==> config.mk <==
export PLATFORM = ihp-sg13g2
export DESIGN_NAME = rv32_muldiv_iter_flat
export DESIGN_NICKNAME = d
export VERILOG_FILES = /design/src/rtl/rv32_muldiv_iter_if.sv /design/src/rtl/rv32_muldiv_iter.sv /design/src/flat_wrapper.sv
export SDC_FILE = /design/constraint.sdc
export NUM_CORES = 1
export LEC_CHECK = 0
export BUFFER_PORTS_ARGS = -buffer_cell sg13g2_buf_4
export CAP_MARGIN = 0
export CORE_MARGIN = 35
export CORE_UTILIZATION = 30
export CTS_CLUSTER_SIZE = 4
export DETAILED_ROUTE_END_ITERATION = 8
export PLACE_DENSITY = 0.52
export SLEW_MARGIN = 10
export SYNTH_ARGS = -nofsm -noshare
export SYNTH_HDL_FRONTEND = slang
export SYNTH_SLANG_ARGS = --single-unit
export TNS_END_PERCENT = 100
==> constraint.sdc <==
create_clock -name clk_i -period 3.9 [get_ports clk_i]
set_input_delay 0.39 -clock clk_i [delete_from_list [all_inputs] [get_ports clk_i]]
set_output_delay 0.39 -clock clk_i [all_outputs]
set_load 0.01 [all_outputs]
==> src/rtl/rv32_muldiv_iter_if.sv <==
// Request/response bundle for the iterative RV32/RV64 M-extension unit.
//   master: drives the request (valid/op/operands/tag), flush and resp_ready
//   slave : the unit; returns req_ready, resp_valid/data/tag and busy
interface rv32_muldiv_iter_if #(
  parameter int unsigned XLEN  = 32,
  parameter int unsigned TAG_W = 5
);
  logic             req_valid_i;
  logic             req_ready_o;
  logic [2:0]       req_op_i;
  logic [XLEN-1:0]  req_a_i;
  logic [XLEN-1:0]  req_b_i;
  logic [TAG_W-1:0] req_tag_i;
  logic             flush_i;
  logic             resp_valid_o;
  logic             resp_ready_i;
  logic [XLEN-1:0]  resp_data_o;
  logic [TAG_W-1:0] resp_tag_o;
  logic             busy_o;

  modport master (
    output req_valid_i, req_op_i, req_a_i, req_b_i, req_tag_i, flush_i, resp_ready_i,
    input  req_ready_o, resp_valid_o, resp_data_o, resp_tag_o, busy_o
  );

  modport slave (
    input  req_valid_i, req_op_i, req_a_i, req_b_i, req_tag_i, flush_i, resp_ready_i,
    output req_ready_o, resp_valid_o, resp_data_o, resp_tag_o, busy_o
  );
endinterface

==> src/rtl/rv32_muldiv_iter.sv <==
// Iterative RISC-V M-extension multiply/divide unit.
// Shift-add multiply and restoring divide on operand magnitudes, retiring
// BITS_PER_CYCLE bits per CALC cycle, with sign fixup on the final edge.
// Divide-by-zero and signed overflow complete on the edge after accept.
//   clk_i   : clock, rising edge
//   rst_n_i : asynchronous active-low reset
//   bus     : request/response handshake (slave modport), see rv32_muldiv_iter_if
module rv32_muldiv_iter #(
  parameter int unsigned XLEN           = 32,
  parameter int unsigned BITS_PER_CYCLE = 1,
  parameter int unsigned TAG_W          = 5
) (
  input logic               clk_i,
  input logic               rst_n_i,
  rv32_muldiv_iter_if.slave bus
);
  localparam int unsigned ITER  = XLEN / BITS_PER_CYCLE;
  localparam int unsigned CNT_W = $clog2(ITER + 1);

  typedef enum logic [1:0] {IDLE, CALC, DONE} state_t;

  state_t           state;
  logic [CNT_W-1:0] cnt;
  logic [2:0]       op_q;
  logic [TAG_W-1:0] tag_q;
  logic [XLEN-1:0]  acc;        // product high half / partial remainder
  logic [XLEN-1:0]  lo;         // multiplier->product low half / dividend->quotient
  logic [XLEN-1:0]  mag_b;      // multiplicand / divisor magnitude
  logic             neg_q;      // product or quotient negative
  logic             rem_neg_q;  // remainder negative (sign of dividend)
  logic [XLEN-1:0]  resp_data;
  logic [TAG_W-1:0] resp_tag;

  logic            ready, accept;
  logic [2:0]      op_in;
  logic            a_signed, b_signed, a_neg, b_neg, div_zero, div_ovf;
  logic [XLEN-1:0] mag_a_in, mag_b_in, special;

  assign ready  = !bus.flush_i && (state == IDLE || (state == DONE && bus.resp_ready_i));
  assign accept = bus.req_valid_i && ready;

  assign bus.req_ready_o  = ready;
  assign bus.resp_valid_o = (state == DONE);
  assign bus.busy_o       = (state != IDLE);
  assign bus.resp_data_o  = resp_data;
  assign bus.resp_tag_o   = resp_tag;

  always_comb begin
    op_in    = bus.req_op_i;
    a_signed = (op_in == 3'd1) || (op_in == 3'd2) || (op_in == 3'd4) || (op_in == 3'd6);
    b_signed = (op_in == 3'd1) || (op_in == 3'd4) || (op_in == 3'd6);
    a_neg    = a_signed && bus.req_a_i[XLEN-1];
    b_neg    = b_signed && bus.req_b_i[XLEN-1];
    mag_a_in = a_neg ? -bus.req_a_i : bus.req_a_i;
    mag_b_in = b_neg ? -bus.req_b_i : bus.req_b_i;
    div_zero = op_in[2] && (bus.req_b_i == '0);
    div_ovf  = op_in[2] && !op_in[0] &&
               (bus.req_a_i == {1'b1, {(XLEN-1){1'b0}}}) && (bus.req_b_i == '1);
    if (div_zero) special = op_in[1] ? bus.req_a_i : '1;
    else          special = op_in[1] ? '0 : bus.req_a_i;
  end

  logic [XLEN-1:0]   nxt_acc, nxt_lo, quo, rem, result;
  logic [XLEN:0]     trial, sum;
  logic [2*XLEN-1:0] prod;

  always_comb begin
    nxt_acc = acc;
    nxt_lo  = lo;
    trial   = '0;
    sum     = '0;
    for (int unsigned i = 0; i < BITS_PER_CYCLE; i++) begin
      if (op_q[2]) begin
        // Restoring step: shift next dividend bit into the remainder.
        trial  = {nxt_acc, nxt_lo[XLEN-1]};
        nxt_lo = {nxt_lo[XLEN-2:0], 1'b0};
        if (trial >= {1'b0, mag_b}) begin
          trial     = trial - {1'b0, mag_b};
          nxt_lo[0] = 1'b1;
        end
        nxt_acc = trial[XLEN-1:0];
      end else begin
        // Shift-add step: {acc, lo} shifts right, carry enters acc MSB.
        sum     = {1'b0, nxt_acc} + (nxt_lo[0] ? {1'b0, mag_b} : '0);
        nxt_lo  = {sum[0], nxt_lo[XLEN-1:1]};
        nxt_acc = sum[XLEN:1];
      end
    end
    prod = {nxt_acc, nxt_lo};
    if (neg_q) prod = -prod;
    quo = neg_q ? -nxt_lo : nxt_lo;
    rem = rem_neg_q ? -nxt_acc : nxt_acc;
    case (op_q)
      3'd0:                result = prod[XLEN-1:0];
      3'd1, 3'd2, 3'd3:    result = prod[2*XLEN-1:XLEN];
      3'd4, 3'd5:          result = quo;
      default:             result = rem;
    endcase
  end

  always_ff @(posedge clk_i or negedge rst_n_i) begin
    if (!rst_n_i) begin
      state     <= IDLE;
      cnt       <= '0;
      op_q      <= '0;
      tag_q     <= '0;
      acc       <= '0;
      lo        <= '0;
      mag_b     <= '0;
      neg_q     <= 1'b0;
      rem_neg_q <= 1'b0;
      resp_data <= '0;
      resp_tag  <= '0;
    end else if (bus.flush_i) begin
      state <= IDLE;
      cnt   <= '0;
    end else if (accept) begin
      op_q      <= op_in;
      tag_q     <= bus.req_tag_i;
      acc       <= '0;
      lo        <= mag_a_in;
      mag_b     <= mag_b_in;
      neg_q     <= a_neg ^ b_neg;
      rem_neg_q <= a_neg;
      if (div_zero || div_ovf) begin
        state     <= DONE;
        cnt       <= '0;
        resp_data <= special;
        resp_tag  <= bus.req_tag_i;
      end else begin
        state <= CALC;
        cnt   <= CNT_W'(ITER);
      end
    end else begin
      case (state)
        CALC: begin
          acc <= nxt_acc;
          lo  <= nxt_lo;
          cnt <= cnt - CNT_W'(1);
          if (cnt == CNT_W'(1)) begin
            state     <= DONE;
            resp_data <= result;
            resp_tag  <= tag_q;
          end
        end
        DONE:    if (bus.resp_ready_i) state <= IDLE;
        default: ;
      endcase
    end
  end
endmodule

==> src/flat_wrapper.sv <==
// flat-port wrapper written by rule: the top's interface ports become plain ports
module rv32_muldiv_iter_flat 
#(
  parameter int unsigned XLEN           = 32,
  parameter int unsigned BITS_PER_CYCLE = 1,
  parameter int unsigned TAG_W          = 5
)
  (clk_i, rst_n_i, bus_req_valid_i, bus_req_op_i, bus_req_a_i, bus_req_b_i, bus_req_tag_i, bus_flush_i, bus_resp_ready_i, bus_req_ready_o, bus_resp_valid_o, bus_resp_data_o, bus_resp_tag_o, bus_busy_o);
  rv32_muldiv_iter_if #(.XLEN(XLEN), .TAG_W(TAG_W)) bus_i ();
  input logic clk_i;
  input logic rst_n_i;
  input wire logic [$bits(bus_i.req_valid_i)-1:0] bus_req_valid_i;
  input wire logic [$bits(bus_i.req_op_i)-1:0] bus_req_op_i;
  input wire logic [$bits(bus_i.req_a_i)-1:0] bus_req_a_i;
  input wire logic [$bits(bus_i.req_b_i)-1:0] bus_req_b_i;
  input wire logic [$bits(bus_i.req_tag_i)-1:0] bus_req_tag_i;
  input wire logic [$bits(bus_i.flush_i)-1:0] bus_flush_i;
  input wire logic [$bits(bus_i.resp_ready_i)-1:0] bus_resp_ready_i;
  output wire logic [$bits(bus_i.req_ready_o)-1:0] bus_req_ready_o;
  output wire logic [$bits(bus_i.resp_valid_o)-1:0] bus_resp_valid_o;
  output wire logic [$bits(bus_i.resp_data_o)-1:0] bus_resp_data_o;
  output wire logic [$bits(bus_i.resp_tag_o)-1:0] bus_resp_tag_o;
  output wire logic [$bits(bus_i.busy_o)-1:0] bus_busy_o;
  assign bus_i.req_valid_i = bus_req_valid_i;
  assign bus_i.req_op_i = bus_req_op_i;
  assign bus_i.req_a_i = bus_req_a_i;
  assign bus_i.req_b_i = bus_req_b_i;
  assign bus_i.req_tag_i = bus_req_tag_i;
  assign bus_i.flush_i = bus_flush_i;
  assign bus_i.resp_ready_i = bus_resp_ready_i;
  assign bus_req_ready_o = bus_i.req_ready_o;
  assign bus_resp_valid_o = bus_i.resp_valid_o;
  assign bus_resp_data_o = bus_i.resp_data_o;
  assign bus_resp_tag_o = bus_i.resp_tag_o;
  assign bus_busy_o = bus_i.busy_o;
  rv32_muldiv_iter #(.XLEN(XLEN), .BITS_PER_CYCLE(BITS_PER_CYCLE), .TAG_W(TAG_W)) u_core (.clk_i(clk_i), .rst_n_i(rst_n_i), .bus(bus_i));
endmodule
==> results of run 1 <==
[cell usage after synthesis]
library cell and count:
a21o_1 80, a21oi_1 181, a21oi_2 10, a221oi_1 88, a22oi_1 73, and2_1 56
and3_1 30, and4_1 23, buf_1 243, buf_16 3, buf_2 105, buf_4 59
buf_8 22, dfrbpq_1 151, inv_1 78, inv_2 5, mux2_1 60, nand2_1 260
nand2_2 4, nand2b_1 63, nand2b_2 1, nand3_1 122, nand3b_1 21, nand4_1 60
nor2_1 214, nor2_2 3, nor2b_1 49, nor2b_2 5, nor3_1 69, nor3_2 6
nor4_1 41, nor4_2 12, o21ai_1 310, or2_1 37, or3_1 23, or4_1 24
xnor2_1 145, xor2_1 79
[critical path, stage by stage, from the launching register on]
cell and delay (ns):
dfrbpq_1 0.29, nor2b_1 0.17, nor4_1 0.20, nand3b_1 0.29, and3_1 0.25, and4_1 0.18
a221oi_1 0.25, buf_8 0.15, buf_1 0.18, and3_1 0.18, a221oi_1 0.08, a22oi_1 0.31
nand2b_2 0.17, nor4_2 0.22, buf_1 0.18, nand4_1 0.18, a221oi_1 0.17, nand3b_1 0.10
a21oi_1 0.06
[how the worst max path moves through the flow]
stage                                start                         end  slack [ns]  cells past startpoint
final                       u_core.acc[26]  u_core.bus.resp_data_o[29]        0.17                     18
after global routing        u_core.acc[27]  u_core.bus.resp_data_o[29]       -0.02                     18
after CTS                   bus_req_b_i[1]  u_core.bus.resp_data_o[10]        0.14                     16
after detailed placement    bus_req_b_i[1]  u_core.bus.resp_data_o[10]       -0.26                     16
after global placement      bus_req_b_i[1]  u_core.bus.resp_data_o[10]       -0.15                     16
after floorplan           u_core.mag_b[27]  u_core.bus.resp_data_o[31]        1.03                     24
[per-stage QoR]
| step | instances | util | TNS, ns | hold slack (ns) | power (uW) |
|---|---|---|---|---|---|
| CTS | 2875 | 0.324 | 0 | 0.209 | 12700 |
| detailed placement | 2817 | 0.304 | -2.38 | 0.282 | 10100 |
| finish | 2886 | 0.325 | 0 | 0.288 | 12800 |
| floorplan | 2815 | - | 0 | 0.287 | 8550 |
| global placement | 2817 | 0.304 | -0.645 | 0.282 | 10000 |
| global route | 2886 | 0.325 | -0.0298 | 0.159 | 13600 |
[final cells by class]
class,count,share of cell area
Sequential cell,151,0.202
Multi-Input combinational cell,2149,0.609
Inverter,83,0.0126
Clock inverter,9,0.00134
Clock buffer,49,0.0607
Timing Repair Buffer,445,0.114
[logic make-up after synthesis]
logic type             after synthesis
AO/OA/AOI/OAI                      742
XOR/XNOR                           224
buffers and inverters              515
flip-flops                         151
multiplexers                        60
AND/OR/NAND/NOR                   1123
[repair_timing]
action | 4_1_cts | 5_1_grt
setup buffers | 0 | 11
resized for setup | 0 | 1
setup endpoints to repair | 0 | 19
[power by group]
group | total (uW) | internal [uW] | switching, uW
Clock | 2550 | 1830 | 722
Combinational | 6940 | 2570 | 4370
Sequential | 3350 | 2880 | 471
[placed cells by master, fill, tap and decap left out, drive strengths merged]
cell type	netlist	routed
buf	432	494
o21ai	310	310
nand2	264	264
nor2	217	217
a21oi	191	191
dfrbpq	151	151
xnor2	145	145
nand3	122	122
inv	83	92
a221oi	88	88
a21o	80	80
xor2	79	79
nor3	75	75
a22oi	73	73
nand2b	64	64
mux2	60	60
nand4	60	60
and2	56	56
nor2b	54	54
nor4	53	53
or2	37	37
and3	30	30
or4	24	24
and4	23	23
or3	23	23
nand3b	21	21
[flip-flops by register name, indices dropped and copies added (netlist names), 2 cells and up]
name                    count
u_core.op_q                 3
u_core.state                2
u_core.tag_q                5
u_core.lo                  32
u_core.bus.resp_data_o     32
u_core.bus.resp_tag_o       5
u_core.mag_b               32
u_core.cnt                  6
u_core.acc                 32
[per-layer routing]
metal	GRT usage	up-vias
Metal1	-	9938
Metal2	0.186	9826
Metal3	0.135	900
Metal4	0.00664	10
Metal5	0	-
==> metrics.md, run 1 <==
| Metric | Value |
|---|---|
| Avg WL per Cell | `36.6 um` |
| Post-CTS Hold Buffers | `0` |
| Die Y-Extent | `409 um` |
| Routed Antenna Nets | `0` |
| Place WS | `-0.264 ns` |
| Min-Delay Endpoint | `u_core.bus.resp_data_o[26]` |
| Detailed placement HPWL | `88100 um` |
| DR vias/cell | `7.16` |
| Row count | `88` |
| R2R depth | `18` |
| Setup slack after layout | `0.174 ns` |
| Max Cap Violations | `0` |
| DRC Markers | `0` |
| # Taps | `0` |
| Syn nets | `2892` |
| VDD IR max | `14.2 mV` |
| GPL Wtd Cong | `0.537` |
| Setup CP Type | `reg -> reg` |
| Peak Freq | `0.268 GHz` |
| Fin crit period | `3.73 ns` |
| Least-Margin Pin Slew | `0.610 ns` |
| IO Pins | `117` |
| Final setup violating endpoints | `0` |
| Design Area, Final | `0.0366 mm2` |
| Simple-gate share of the synthesized area | `0.299` |
| Die area | `0.167 mm2` |
| Worst EP arrival | `3.91 ns` |
| Fill cell count | `7621` |
| WL Metal2 | `49900 um` |
| Compound-Gate Fraction of Synth Area | `0.224` |
| Pin count of the biggest net entering global routing | `17` |
| Sequential cell area fraction in the yosys report | `0.215` |
| Synth warn | `1` |
| Synth Area per Inst | `12.2 um2` |
| Initial Util | `0.305` |
| Largest family of logic cells by synthesized area | `simple AND/OR/NAND/NOR gates` |
| Hold Crit Start | `u_core.bus.resp_data_o[26]` |
| Initial antenna violation count | `1` |
| CTS max path bufs | `3` |
| Worst min-delay path class | `reg -> reg` |
| WL final | `106000 um` |
| RSZ-0062 raised after global routing | `yes` |
| Top Metal Used | `Metal5` |
| Mux contribution to synthesized area | `0.0317` |
| Worst r2r src | `u_core.acc[26]` |
| Post-synth top area cell | `dfrbpq_1` |
| Yosys top cell area share | `0.215` |
| Layout area overhead | `6.51%` |
| Metal3 routed WL | `49100 um` |
| XOR/XNOR Fraction of Synth Area | `0.0946` |
| Netlist cell types | `38` |
| Vias | `20700` |
| Area post-placement | `0.0342 mm2` |
| Power Density | `351 mW/mm2` |
| Overflow after GRT | `0` |
| Overall Global Routing Usage | `0.0808` |
| Seq cells post-synth | `151` |
| Vias in the first global route | `20100` |
| Ant diodes | `0` |
| Worst EP required | `4.09 ns` |
| Status | `finished with violations` |
| Final period utilization | `0.955` |
| Post-Syn Instances | `2815` |
| Final #Nets | `2956` |
| Slew Limit Fails | `0` |
| P_leak | `4.91 uW` |
| H-tree Lvls | `5` |
| Clk slew on worst S/H paths | `0.02 ns` |
| Later-pin clock latency in the skew report | `0.33 ns` |
| CTS tree | `done` |
| Hold-critical path depth | `2` |
| Multi-input gate area | `0.0223 mm2` |
| Post-route clock skew | `0.0329 ns` |
| 1st-pass router iterations | `5` |
| CTS buffer count | `49` |
| Metal4 wire length | `6480 um` |
| DRT iter0 DRCs | `1525` |
| R2R Setup Slk | `0.17 ns` |
| Startpoint Class | `flop` |
| First-pass GRT wire length | `154000 um` |
| Worst r2r dst | `u_core.bus.resp_data_o[29]` |
| Fin. Hold Viols | `0` |
| Number of max-fanout violations in the final report | `1` |
| CP Max Fanout | `8` |
| Die Width | `409 um` |
| Synth area leaders | `dfrbpq_1 (22%), o21ai_1 (8.2%), xnor2_1 (6.1%)` |
| FF+latch area | `0.00740 mm2` |
| Clock Sinks | `151` |
| CTS root buf | `buf_16` |
| Core area | `0.113 mm2` |
| Port Buffers | `116` |
| Share of cells above drive strength 1 | `0.0804` |
| Slew headroom | `0.757` |
| Mapped cell area | `0.0344 mm2` |
| CP endpoint kind | `flop` |
| Failing checks | `fanout limit` |
(Power assumes the default switching activity.)
==> run 2: changes to the inputs <==
--- a/config.mk
+++ b/config.mk
@@ -11,7 +11,7 @@
 export CORE_UTILIZATION = 30
 export CTS_CLUSTER_SIZE = 4
 export DETAILED_ROUTE_END_ITERATION = 8
-export PLACE_DENSITY = 0.52
+export PLACE_DENSITY = 0.45
 export SLEW_MARGIN = 10
 export SYNTH_ARGS = -nofsm -noshare
 export SYNTH_HDL_FRONTEND = slang
==> constraint.sdc (replaced) <==
create_clock -name clk_i -period 3.41 [get_ports clk_i]
set_input_delay 0.341 -clock clk_i [delete_from_list [all_inputs] [get_ports clk_i]]
set_output_delay 0.341 -clock clk_i [all_outputs]
set_load 0.01 [all_outputs]
==> metrics.md, run 2 (synthesis results as in run 1) <==
| Metric | Value |
|---|---|
| Place WS | `-0.486 ns (was -0.264 ns)` |
| Commonest non-fill, non-tap cell in the layout | `buf_1 (was o21ai_1)` |
| Startpoint Class | `flop (unchanged)` |
| CP Max Fanout | `8 (unchanged)` |
| Final setup violating endpoints | `0 (unchanged)` |
| Vias in the first global route | `21100 (was 20100)` |
| Worst EP arrival | `3.48 ns (was 3.91 ns)` |
| Die Width | `409 um (unchanged)` |
| P_leak | `4.76 uW (was 4.91 uW)` |
| Initial antenna violation count | `2 (was 1)` |
| Overall Global Routing Usage | `0.0865 (was 0.0808)` |
| Detailed placement HPWL | `95800 um (was 88100 um)` |
| IO Pins | `117 (unchanged)` |
| Die area | `0.167 mm2 (unchanged)` |
| Power Density | `399 mW/mm2 (was 351 mW/mm2)` |
| Number of max-fanout violations in the final report | `1 (unchanged)` |
| Core area | `0.113 mm2 (unchanged)` |
| Row count | `88 (unchanged)` |
| GPL Wtd Cong | `0.512 (was 0.537)` |
| Overflow after GRT | `0 (unchanged)` |
| Post-CTS Hold Buffers | `0 (unchanged)` |
| Ant diodes | `0 (unchanged)` |
| Vias | `21600 (was 20700)` |
| Slew Limit Fails | `0 (unchanged)` |
| Fin crit period | `3.29 ns (was 3.73 ns)` |
| CTS buffer count | `49 (unchanged)` |
| Max stage delay on crit path | `0.45 ns (was 0.31 ns)` |
| Failing checks | `fanout limit (unchanged)` |
| Die Y-Extent | `409 um (unchanged)` |
| WL final | `113000 um (was 106000 um)` |
| Worst path slowest cell | `a221oi_1 (was a22oi_1)` |
| Setup CP Type | `reg -> reg (unchanged)` |
| Post-route clock skew | `0.0180 ns (was 0.0329 ns)` |
| DRC Markers | `0 (unchanged)` |
| # Taps | `0 (unchanged)` |
| Worst min-delay path class | `in -> reg (was reg -> reg)` |
| Fin. Hold Viols | `0 (unchanged)` |
| Slew headroom | `0.807 (was 0.757)` |
| H-tree Lvls | `5 (unchanged)` |
| VDD IR max | `13.6 mV (was 14.2 mV)` |
| CTS root buf | `buf_16 (unchanged)` |
| CP endpoint kind | `flop (unchanged)` |
| Max Cap Violations | `0 (unchanged)` |
| Crit path top cell by count | `buf_2 (was a221oi_1)` |
| Peak Freq | `0.304 GHz (was 0.268 GHz)` |
| Routed Antenna Nets | `0 (unchanged)` |
| CTS tree | `done (unchanged)` |
| DR vias/cell | `6.82 (was 7.16)` |
| Worst EP required | `3.60 ns (was 4.09 ns)` |
| Pin count of the biggest net entering global routing | `17 (unchanged)` |
| Clock Sinks | `151 (unchanged)` |
| TNS Setup | `0 ns (unchanged)` |
| Final period utilization | `0.965 (was 0.955)` |
| Later-pin clock latency in the skew report | `0.32 ns (was 0.33 ns)` |
| Final #Nets | `3241 (was 2956)` |
| Port Buffers | `116 (unchanged)` |
| DRT iter0 DRCs | `1424 (was 1525)` |
| First-pass GRT wire length | `163000 um (was 154000 um)` |
| Share of cells above drive strength 1 | `0.113 (was 0.0804)` |
| Status | `finished with violations (unchanged)` |
| Setup slack after layout | `0.120 ns (was 0.174 ns)` |
| Clk slew on worst S/H paths | `0.02 ns (about the same)` |
| Least-Margin Pin Slew | `0.484 ns (was 0.610 ns)` |
| Crit-path cells | `buf_8 -> buf_8 -> a21oi_2 -> buf_2 -> nor4_2 -> o21ai_1 -> o21ai_1 -> a221oi_1 -> buf_8 -> nor3_2 -> nand2b_1 -> a221oi_1 -> buf_2 -> nand2_1 -> or4_1 -> nor4_2 -> buf_2 -> a21oi_1 -> xnor2_1 -> a221oi_1 -> buf_2 -> o21ai_1 (was nor2b_1 -> nor4_1 -> nand3b_1 -> and3_1 -> and4_1 -> a221oi_1 -> buf_8 -> buf_1 -> and3_1 -> a221oi_1 -> a22oi_1 -> nand2b_2 -> nor4_2 -> buf_1 -> nand4_1 -> a221oi_1 -> nand3b_1 -> a21oi_1)` |
| 1st-pass router iterations | `5 (unchanged)` |
| CTS max path bufs | `3 (unchanged)` |
| Most frequent cells in the layout | `buf_1 (495), o21ai_1 (310), nand2_1 (259) (was o21ai_1 (310), buf_1 (309), nand2_1 (260))` |
| Layout area overhead | `14.3% (was 6.51%)` |
| Avg WL per Cell | `35.7 um (was 36.6 um)` |
| Initial Util | `0.305 (unchanged)` |
-- run 2: cell types whose count changed in the layout (fill, tap and decap cells not counted), sizes merged --
cell	before	now
buf	494	779
-- run 2: report_power, final --
part	internal, uW	switching, uW	total (uW)
Clock	2090	845	2940
Combinational	3600	5320	8930
Sequential	3300	515	3820
Total	8990	6680	15700
-- run 2: what timing repair did --
| item | 4_1_cts | 5_1_grt |
|---|---|---|
| resized for setup | 1 | 57 |
| pin swaps | 2 | 34 |
| setup buffers | 2 | 37 |
| endpoints found under the setup margin | 15 | 25 |
-- run 2: worst max-delay path: cells and delay by family (launching register included) --
family,cells,cell delay [ns]
xor gates and xnor gates,1,0.11
AOI/OAI and AO/OA,8,1.28
buffers and inverters,7,0.90
and+or+nand+nor,6,0.65
DFF,1,0.23
-- run 2: through the flow --
step	util	std cells	instance area, um2	hold WS, ns	power [uW]
after CTS	0.345	3135	38800	0.143	15400
after global placement	0.324	3074	36500	0.282	12400
after detailed placement	0.324	3075	36500	0.287	12400
final	0.349	3171	39300	0.215	15700
after floorplan	-	2815	34400	0.287	9780
after global routing	0.349	3171	39300	0.150	16700
-- run 2: worst paths after layout --
path,startpoint,end,slack (ns),cells past startpoint
worst min-delay path,bus_req_op_i[2],u_core.op_q[2],0.22,3
worst max-delay path,u_core.lo[0],u_core.bus.resp_data_o[27],0.12,22
min in group asynchronous,rst_n_i,u_core.op_q[1],0.30,1
worst max register to register,u_core.lo[0],u_core.bus.resp_data_o[27],0.12,22
max in group asynchronous,rst_n_i,u_core.acc[27],2.29,4
worst min register to register,u_core.bus.resp_data_o[2],u_core.bus.resp_data_o[2],0.29,2
-- run 2: cell type report --
type,count,area [um2]
fill,7567,73300
multi-input combinational,2149,22400
sequential,151,7410
timing repair buffer,730,6760
clock buffer,49,2220
inverter,83,463
clock inverter,9,49.0
-- run 2: layer usage --
metal,wire [um],up-vias,track usage,part of all wire
Metal5,52,-,0,0.00046
Metal4,4880,8,0.00197,0.043
Metal3,53800,714,0.149,0.48
Metal2,54500,10400,0.199,0.48
Metal1,-,10500,-,-
==> run 3: changes to the inputs <==
--- a/config.mk
+++ b/config.mk
@@ -6,12 +6,13 @@
 export NUM_CORES = 1
 export LEC_CHECK = 0
 export BUFFER_PORTS_ARGS = -buffer_cell sg13g2_buf_4
-export CAP_MARGIN = 0
+export CELL_PAD_IN_SITES_DETAIL_PLACEMENT = 0
+export CELL_PAD_IN_SITES_GLOBAL_PLACEMENT = 2
 export CORE_MARGIN = 35
-export CORE_UTILIZATION = 30
+export CORE_UTILIZATION = 36
 export CTS_CLUSTER_SIZE = 4
 export DETAILED_ROUTE_END_ITERATION = 8
-export PLACE_DENSITY = 0.45
+export PLACE_DENSITY = 0.79
 export SLEW_MARGIN = 10
 export SYNTH_ARGS = -nofsm -noshare
 export SYNTH_HDL_FRONTEND = slang
==> metrics.md, run 3 (synthesis results as in run 1) <==
| Metric | Value |
|---|---|
| Initial antenna violation count | `0 (was 2)` |
| Commonest non-fill, non-tap cell in the layout | `buf_1 (unchanged)` |
| Failing checks | `fanout limit, setup timing (was fanout limit)` |
| Slew Limit Fails | `0 (unchanged)` |
| CTS root buf | `buf_16 (unchanged)` |
| Overflow after GRT | `0 (unchanged)` |
| Routed Antenna Nets | `0 (unchanged)` |
| DRC Markers | `0 (unchanged)` |
| Buf/Inv on CP | `6 (was 7)` |
| Worst min-delay path class | `in -> reg (unchanged)` |
| Startpoint Class | `flop (unchanged)` |
| H-tree Lvls | `5 (unchanged)` |
| Die Width | `379 um (was 409 um)` |
| Crit-path cells | `xnor2_1 -> nand4_1 -> nor4_2 -> and4_1 -> o21ai_1 -> buf_8 -> a221oi_1 -> buf_2 -> buf_8 -> a22oi_1 -> a22oi_1 -> and4_1 -> buf_8 -> and4_2 -> nor2b_2 -> buf_1 -> nor2_2 -> xnor2_1 -> a221oi_1 -> buf_2 -> o21ai_1 (was buf_8 -> buf_8 -> a21oi_2 -> buf_2 -> nor4_2 -> o21ai_1 -> o21ai_1 -> a221oi_1 -> buf_8 -> nor3_2 -> nand2b_1 -> a221oi_1 -> buf_2 -> nand2_1 -> or4_1 -> nor4_2 -> buf_2 -> a21oi_1 -> xnor2_1 -> a221oi_1 -> buf_2 -> o21ai_1)` |
| Layout area overhead | `13.2% (was 14.3%)` |
| Avg WL per Cell | `34.7 um (was 35.7 um)` |
| Status | `finished with violations (unchanged)` |
| IO Pins | `117 (unchanged)` |
| Min-Delay Endpoint | `u_core.mag_b[0] (was u_core.op_q[2])` |
| Post-CTS Hold Buffers | `0 (unchanged)` |
| Setup slack after layout | `-0.0213 ns (was 0.120 ns)` |
| Fin crit period | `3.43 ns (was 3.29 ns)` |
| Later-pin clock latency in the skew report | `0.31 ns (was 0.32 ns)` |
| Multi-input gate area | `0.0225 mm2 (was 0.0224 mm2)` |
| CTS buffer count | `49 (unchanged)` |
| CTS tree | `done (unchanged)` |
| Vias | `21600 (about the same)` |
| Worst path slowest cell | `a221oi_1 (unchanged)` |
| Power Density | `401 mW/mm2 (was 399 mW/mm2)` |
| Worst setup startpoint | `u_core.mag_b[14] (was u_core.lo[0])` |
| Most frequent cells in the layout | `buf_1 (481), o21ai_1 (310), nand2_1 (258) (was buf_1 (495), o21ai_1 (310), nand2_1 (259))` |
| Ant diodes | `0 (unchanged)` |
| Pin count of the biggest net entering global routing | `17 (unchanged)` |
| Core area | `0.0945 mm2 (was 0.113 mm2)` |
| Number of max-fanout violations in the final report | `1 (unchanged)` |
| Final period utilization | `1.01 (was 0.965)` |
| Worst EP arrival | `3.61 ns (was 3.48 ns)` |
| DR vias/cell | `6.93 (was 6.82)` |
| Worst r2r src | `u_core.mag_b[14] (was u_core.lo[0])` |
| Initial Util | `0.364 (was 0.305)` |
| Die Y-Extent | `379 um (was 409 um)` |
| GPL Wtd Cong | `0.521 (was 0.512)` |
| Peak Freq | `0.291 GHz (was 0.304 GHz)` |
| Fill cell count | `6160 (was 7567)` |
| VDD IR max | `7.68 mV (was 13.6 mV)` |
| Final setup violating endpoints | `1 (was 0)` |
| Vias in the first global route | `20600 (was 21100)` |
| Max stage delay on crit path | `0.34 ns (was 0.45 ns)` |
| 1st-pass router iterations | `5 (unchanged)` |
| CTS max path bufs | `3 (unchanged)` |
| Port Buffers | `116 (unchanged)` |
| CP Max Fanout | `8 (unchanged)` |
| Hold Crit Start | `bus_req_b_i[0] (was bus_req_op_i[2])` |
| FF+latch area | `0.00744 mm2 (was 0.00741 mm2)` |
| Overall Global Routing Usage | `0.0950 (was 0.0865)` |
| Worst EP required | `3.59 ns (was 3.60 ns)` |
| Worst r2r dst | `u_core.bus.resp_data_o[19] (was u_core.bus.resp_data_o[27])` |
| Clock Sinks | `151 (unchanged)` |
| Max Cap Violations | `0 (unchanged)` |
| RSZ-0062 raised after global routing | `yes` |
| Least-Margin Pin Slew | `0.478 ns (was 0.484 ns)` |
| # Taps | `0 (unchanged)` |
| Die area | `0.144 mm2 (was 0.167 mm2)` |
| DRT iter0 DRCs | `1622 (was 1424)` |
| WL final | `108000 um (was 113000 um)` |
| Detailed placement HPWL | `90100 um (was 95800 um)` |
| Final #Nets | `3194 (was 3241)` |
| Util after Layout | `0.412 (was 0.349)` |
| Post-route clock skew | `0.0269 ns (was 0.0180 ns)` |
| Share of cells above drive strength 1 | `0.117 (was 0.113)` |
| Design Power | `15600 uW (was 15700 uW)` |
| P_leak | `3.66 uW (was 4.76 uW)` |
| Crit path top cell by count | `buf_8 (was buf_2)` |
| First-pass GRT wire length | `157000 um (was 163000 um)` |
| Row count | `81 (was 88)` |
| Slew headroom | `0.809 (was 0.807)` |
| Fin. Hold Viols | `0 (unchanged)` |
| R2R Setup Slk | `-0.02 ns (was 0.12 ns)` |
| Clk slew on worst S/H paths | `0.02 ns (about the same)` |
| R2R depth | `21 (was 22)` |
| Setup CP Type | `reg -> reg (unchanged)` |
| Top Family by Delay on Critical Path | `simple AND/OR/NAND/NOR gates (was compound AO/OA/AOI/OAI gates)` |
| CP endpoint kind | `flop (unchanged)` |
| Hold-critical path depth | `2 (was 3)` |
-- run 3: changes by cell type in the layout (fill, tap and decap cells not counted), moves of 4 or more --
| cell | delta |
|---|---|
| buf_2 | -22 |
| dfrbpq_1 | -19 |
| dfrbpq_2 | +19 |
| buf_8 | -5 |
| buf_4 | -6 |
| a21oi_2 | +4 |
| nor2_1 | -4 |
| a21oi_1 | -4 |
| buf_1 | -14 |
| nor2_2 | +4 |
-- run 3: layer usage --
| layer | wire [um] | track usage |
|---|---|---|
| Metal2 | 51800 | 0.225 |
| Metal3 | 50000 | 0.159 |
| Metal4 | 6400 | 0.00200 |
| Metal5 | 168 | 0.000165 |
-- run 3: cell type report --
class / count / area share
Sequential cell: 151 / 0.191
Clock buffer: 49 / 0.0571
Timing Repair Buffer: 683 / 0.161
Clock inverter: 9 / 0.00126
Inverter: 83 / 0.0121
Multi-Input combinational cell: 2149 / 0.578
-- run 3: stage by stage --
step                TNS [ns]  setup WS [ns]  cell area [um2]  instances  hold slack [ns]
floorplan                  0          0.538            34400       2815            0.287
global placement      -0.483         -0.123            35500       2973            0.282
detailed placement    -0.601         -0.150            35500       2973            0.285
CTS                        0      0.0000679            37900       3039            0.201
global route          -0.805         -0.128            38900       3124            0.145
finish               -0.0213        -0.0213            38900       3124            0.243
-- run 3: what timing repair did --
action,CTS,global route
gates resized for setup,4,94
pin swaps,8,76
setup buffers,8,85
setup endpoints to repair,10,24
gates cloned,0,0
-- run 3: how the worst max path moves through the flow --
stage,cells after the start,endpoint,slack [ns]
2_1_floorplan,24,u_core.bus.resp_data_o[31],0.54
3_5_place_dp,20,u_core.bus.resp_data_o[19],-0.15
3_3_place_gp,20,u_core.bus.resp_data_o[19],-0.12
5_1_grt,22,u_core.bus.resp_data_o[19],-0.13
6_report,21,u_core.bus.resp_data_o[19],-0.02
4_1_cts,21,u_core.bus.resp_data_o[19],0.00007
-- run 3: worst register-to-register path, stage delays in order (launching register included) --
cell      delay [ns]
dfrbpq_2        0.19
xnor2_1         0.09
nand4_1         0.22
nor4_2          0.23
and4_1          0.20
o21ai_1         0.11
buf_8           0.12
a221oi_1        0.15
buf_2           0.15
buf_8           0.10
a22oi_1         0.10
a22oi_1         0.14
and4_1          0.21
buf_8           0.11
and4_2          0.22
nor2b_2         0.16
buf_1           0.10
nor2_2          0.03
xnor2_1         0.11
a221oi_1        0.34
buf_2           0.17
o21ai_1         0.06
-- run 3: power by group --
group	internal [uW]	switching, uW	total [uW]
Clock	2090	816	2910
Sequential	3320	539	3850
Combinational	3560	5280	8830
